### src/rtl/ro_pkg.sv
// Shared defaults and types for the ring-oscillator edge counter slice.
package ro_pkg;

  localparam int unsigned RO_CNT_W       = 32;
  localparam int unsigned RO_SYNC_STAGES = 2;

  typedef logic [RO_CNT_W-1:0] count_t;

endpackage

### src/rtl/ro_edge_counter_if.sv
// Valid/ready sample channel from the edge counter to the UART framer.
interface ro_edge_counter_if
  import ro_pkg::*;
#(
  parameter int unsigned CNT_W = RO_CNT_W
);

  logic             m_valid;
  logic             m_ready;
  logic [CNT_W-1:0] m_count;
  logic             m_sat;
  logic             m_overrun;

  modport master (
    output m_valid,
    output m_count,
    output m_sat,
    output m_overrun,
    input  m_ready
  );

  modport slave (
    input  m_valid,
    input  m_count,
    input  m_sat,
    input  m_overrun,
    output m_ready
  );

endinterface

### src/rtl/ro_sync_edge.sv
// Multi-flop synchroniser for an asynchronous input followed by a rising-edge detector.
module ro_sync_edge
  import ro_pkg::*;
#(
  parameter int unsigned SYNC_STAGES = RO_SYNC_STAGES
) (
  input  logic clk,
  input  logic rst_n,
  input  logic async_in,
  output logic rise
);

  logic [SYNC_STAGES-1:0] r_sync;
  logic                   r_hist;

  always_ff @(posedge clk or negedge rst_n) begin
    if (!rst_n) begin
      r_sync <= '0;
      r_hist <= 1'b0;
    end else begin
      r_sync[0] <= async_in;
      for (int unsigned i = 1; i < SYNC_STAGES; i++) begin
        r_sync[i] <= r_sync[i-1];
      end
      r_hist <= r_sync[SYNC_STAGES-1];
    end
  end

  assign rise = r_sync[SYNC_STAGES-1] & ~r_hist;

endmodule

### src/rtl/ro_edge_counter.sv
// Counts synchronised ring-oscillator edges per measurement window and presents
// one saturating sample per window on a valid/ready channel with overrun reporting.
module ro_edge_counter
  import ro_pkg::*;
#(
  parameter int unsigned CNT_W       = RO_CNT_W,
  parameter int unsigned SYNC_STAGES = RO_SYNC_STAGES
) (
  input  logic                  clk,
  input  logic                  rst_n,
  input  logic                  en,
  input  logic                  ro_in,
  input  logic                  window_done,
  ro_edge_counter_if.master     m_if
);

  logic             w_rise;
  logic             w_acc_full;
  logic             w_load;
  logic [CNT_W-1:0] w_snap;
  logic             w_snap_sat;

  logic [CNT_W-1:0] r_acc;
  logic             r_sat;
  logic             r_valid;
  logic [CNT_W-1:0] r_count;
  logic             r_msat;
  logic             r_overrun;

  ro_sync_edge #(
    .SYNC_STAGES (SYNC_STAGES)
  ) u_sync_edge (
    .clk      (clk),
    .rst_n    (rst_n),
    .async_in (ro_in),
    .rise     (w_rise)
  );

  // A rise coincident with window_done is folded into the closing window's snapshot.
  always_comb begin
    w_acc_full = &r_acc;
    w_load     = en & window_done;
    w_snap     = w_acc_full ? r_acc : r_acc + CNT_W'(w_rise);
    w_snap_sat = r_sat | (w_acc_full & w_rise);
  end

  always_ff @(posedge clk or negedge rst_n) begin
    if (!rst_n) begin
      r_acc <= '0;
      r_sat <= 1'b0;
    end else if (!en || window_done) begin
      r_acc <= '0;
      r_sat <= 1'b0;
    end else if (w_rise) begin
      if (w_acc_full) begin
        r_sat <= 1'b1;
      end else begin
        r_acc <= r_acc + CNT_W'(1);
      end
    end
  end

  always_ff @(posedge clk or negedge rst_n) begin
    if (!rst_n) begin
      r_valid   <= 1'b0;
      r_count   <= '0;
      r_msat    <= 1'b0;
      r_overrun <= 1'b0;
    end else if (w_load) begin
      if (!r_valid || m_if.m_ready) begin
        r_valid   <= 1'b1;
        r_count   <= w_snap;
        r_msat    <= w_snap_sat;
        r_overrun <= 1'b0;
      end else begin
        r_overrun <= 1'b1;
      end
    end else if (r_valid && m_if.m_ready) begin
      r_valid   <= 1'b0;
      r_overrun <= 1'b0;
    end
  end

  assign m_if.m_valid   = r_valid;
  assign m_if.m_count   = r_count;
  assign m_if.m_sat     = r_msat;
  assign m_if.m_overrun = r_overrun;

endmodule

### src/flat_wrapper.sv
// flat-port wrapper written by rule: the top's interface ports become plain ports
module ro_edge_counter_flat import ro_pkg::*;
#(
  parameter int unsigned CNT_W       = RO_CNT_W,
  parameter int unsigned SYNC_STAGES = RO_SYNC_STAGES
)
  (clk, rst_n, en, ro_in, window_done, m_if_m_valid, m_if_m_count, m_if_m_sat, m_if_m_overrun, m_if_m_ready);
  ro_edge_counter_if #(.CNT_W(CNT_W)) m_if_i ();
  input  logic clk;
  input  logic rst_n;
  input  logic en;
  input  logic ro_in;
  input  logic window_done;
  output wire logic [$bits(m_if_i.m_valid)-1:0] m_if_m_valid;
  output wire logic [$bits(m_if_i.m_count)-1:0] m_if_m_count;
  output wire logic [$bits(m_if_i.m_sat)-1:0] m_if_m_sat;
  output wire logic [$bits(m_if_i.m_overrun)-1:0] m_if_m_overrun;
  input wire logic [$bits(m_if_i.m_ready)-1:0] m_if_m_ready;
  assign m_if_m_valid = m_if_i.m_valid;
  assign m_if_m_count = m_if_i.m_count;
  assign m_if_m_sat = m_if_i.m_sat;
  assign m_if_m_overrun = m_if_i.m_overrun;
  assign m_if_i.m_ready = m_if_m_ready;
  ro_edge_counter #(.CNT_W(CNT_W), .SYNC_STAGES(SYNC_STAGES)) u_core (.clk(clk), .rst_n(rst_n), .en(en), .ro_in(ro_in), .window_done(window_done), .m_if(m_if_i));
endmodule
### config.mk
export PLATFORM = asap7
export DESIGN_NAME = ro_edge_counter_flat
export DESIGN_NICKNAME = d
export VERILOG_FILES = /design/src/rtl/ro_pkg.sv /design/src/rtl/ro_edge_counter_if.sv /design/src/rtl/ro_sync_edge.sv /design/src/rtl/ro_edge_counter.sv /design/src/flat_wrapper.sv
export SDC_FILE = /design/constraint.sdc
export NUM_CORES = 1
export LEC_CHECK = 0
export BUFFER_PORTS_ARGS = -buffer_cell BUFx4_ASAP7_75t_R
export CAP_MARGIN = 20
export CELL_PAD_IN_SITES_DETAIL_PLACEMENT = 0
export CELL_PAD_IN_SITES_GLOBAL_PLACEMENT = 1
export CORE_MARGIN = 1
export CORE_UTILIZATION = 49
export CORNER = TC
export CTS_CLUSTER_SIZE = 12
export DETAILED_ROUTE_END_ITERATION = 8
export PLACE_DENSITY = 0.87
export SLEW_MARGIN = 20
export SYNTH_ARGS = -nofsm -noshare
export SYNTH_HDL_FRONTEND = slang
export SYNTH_SLANG_ARGS = --single-unit
### constraint.sdc
# times in ps, capacitances in fF
create_clock -name clk -period 363 [get_ports clk]
set_input_delay 72.6 -clock clk [delete_from_list [all_inputs] [get_ports clk]]
set_output_delay 72.6 -clock clk [all_outputs]
set_load 0.5 [all_outputs]
==> reports/metrics.cfg <==
[sta]
hold_viol_final=0
slew_headroom_pct=43.25
finalCritPeriodShare_pct=96.58
tns_ps=0
fin_skew_ps=6.469
grt_setup_unrepaired=no
setup_viol=0
slew_violations=0
fmax_ghz=2.852
worstMarginPinSlew_ps=181.6
min_period_ps=350.6

[final_layout]
diodes=0
drive_gt1_share_pct=33.40
finalInstanceArea_um2=67.84
final_util_pct=62.79
final_cell_mix=DFFASRHQNx1, TIEHIx1, INVx1, BUFx4, BUFx3
nets=507
syn_to_final_growth_pct=23.55
final_cells=582

[routing]
dr.pass1.iters=4
ant_nets=0
drc=0
drtIter0Drc=119
vias_per_cell=7.017
wl_per_cell_um=1.986
vias=4084
wl_mm=1.156

[floorplanning]
die_w_um=12.59
ios=41
num_rows=38
core-area_um2=108.0
start_util_pct=50.82
dieArea_um2=158.4
die_h_um=12.59

[worst_setup_path]
cp_max_fo=6
end_kind=register
cp.arrival_ps=396
critical_path_class=reg -> reg
required_ps=408
start_kind=register

[place]
numPortBuffers=40
hpwl_um=832.8
place_area_um2=65.86
dp.cells=565
gp_congestion=0.6049

[synth]
synth_area_um2=54.91
synthCells=361
yosysTopAreaCell=DFFASRHQNx1
ys_top_cells_by_area=DFFASRHQNx1, OR4x1, OA21x2
synth_top_cell_area_share_pct=49.02
syn_area_per_cell_um2=0.1521
ys_ff_latch=71
synth_cell_types=35
synth-seq-area-share_pct=49.02
synth_warnings=1

[global_routing]
grt_pass1_vias=3724
grt_pass1_wl_mm=1.881
grt_use_total_pct=9.103
grt_max_degree=72
grt-ovfl-total=0

[power]
p_sw_mw=0.1298
ir_drop_mv=2.895
p_seq_share_pct=42.3
p_per_area_nw_per_um2=6655
p_leak_nw=49.44
power_mw=0.4515
p_sw_share_pct=28.76
power_frac_clock_pct=37.8
intPower_mw=0.3216
combPwrFrac_pct=19.9

[clock_tree]
htreeDepth=3
root_buffer=BUFx2
clk_path_buf_depth=2
clock_sinks=71
tritoncts=built
cts_made_buffers=9
cts_hold_buf=0
clkLatencyLatePin_ps=65
path_clk_slew_ps=35

[min_path]
min-delay-path-class=in -> reg

[flow_run]
drv_cap=0

[run_status]
status=complete, no violations

==> worst paths after layout <==
kind,from,to,slack [ps],depth (start not counted)
worst max-delay path,u_core.r_acc[4]$_DFFE_PN0P_,u_core.m_if.m_count[31]$_DFFE_PN0P_,12,7
worst min-delay path,ro_in,u_core.u_sync_edge.r_sync[0]$_DFF_PN0_,9,1
worst max register to register,u_core.r_acc[4]$_DFFE_PN0P_,u_core.m_if.m_count[31]$_DFFE_PN0P_,12,7
worst min register to register,u_core.u_sync_edge.r_sync[0]$_DFF_PN0_,u_core.u_sync_edge.r_sync[1]$_DFF_PN0_,45,1
max in group asynchronous,rst_n,u_core.r_acc[30]$_DFFE_PN0P_,279,1
min in group asynchronous,rst_n,u_core.r_acc[22]$_DFFE_PN0P_,34,1
==> routing by layer <==
layer  routed length [um]  global-route usage, %  up-vias
M7                      0                      0        -
M5                     23                  2.672        0
M1                      -                      -     1480
M2                    427                  21.42     2277
M6                      0                      0        0
M4                    133                  2.860       26
M3                    572                  17.85      301
==> critical path: stages, from the launching register on <==
cell	delay, ps
DFFASRHQNx1	69
BUFx3	31
OR3x1	35
OR5x1	67
OR4x2	59
OR2x2	33
AND3x1	21
AOI21x1	12
==> cell type report <==
| type | instances | area, um^2 |
|---|---|---|
| sequential | 71 | 26.91 |
| fill | 577 | 40.20 |
| inverter | 46 | 2.012 |
| multi-input combinational | 226 | 24.41 |
| tap | 76 | 2.216 |
| clock buffer | 16 | 1.895 |
| timing repair buffer | 76 | 7.290 |
| tie | 71 | 3.106 |
==> cells in the mapped netlist (all sizes together) <==
library cell / number
OA22: 3
XOR2: 3
OR2: 9
AO21: 19
NOR2: 12
OA211: 11
OA31: 1
NAND2: 22
OR5: 10
DFFASRHQN: 71
AND3: 9
OR4: 25
AOI21: 8
OA21: 22
AND4: 1
OAI21: 14
INV: 46
XNOR2: 8
BUF: 17
AOI22: 11
AND2: 13
OR3: 15
NOR3: 1
AO32: 3
AOI221: 4
TIEHI: 1
AO221: 2
==> state kept, by name (all words and copies together) (netlist names) <==
signal                     flops
u_core.m_if.m_count           32
u_core.r_acc                  32
u_core.u_sync_edge.r_sync      2
u_core.m_if.m_overrun          1
u_core.m_if.m_sat              1
u_core.m_if.m_valid            1
u_core.r_sat                   1
u_core.u_sync_edge.r_hist      1
==> per-stage QoR <==
step	setup slack, ps	hold slack, ps
6_report	12.42	9.315
4_1_cts	8.734	6.713
3_3_place_gp	19.24	46.86
5_1_grt	1.076	1.068
3_5_place_dp	14.59	47.34
2_1_floorplan	23.63	46.63
==> repair_timing <==
action	4_1_cts	5_1_grt
setup endpoints to repair	0	2
endpoints found under the hold margin	0	0
setup buffers	0	1
gates resized for setup	0	0
==> power by group through the flow <==
stage	clock [mW]	combinational [mW]	sequential (mW)
floorplan	0	0.0484	0.195
global placement	0	0.0899	0.197
detailed placement	0	0.0907	0.197
CTS	0.172	0.0912	0.191
global route	0.179	0.0958	0.192
finish	0.171	0.0900	0.191
==> cells by family after synthesis <==
family | synth area share (%)
buffers and inverters | 6.452
other | 0.07966
xor gates and xnor gates | 3.213
AOI/OAI and AO/OA | 20.92
and+or+nand+nor | 20.31
DFF | 49.02
(Power assumes the default switching activity.)
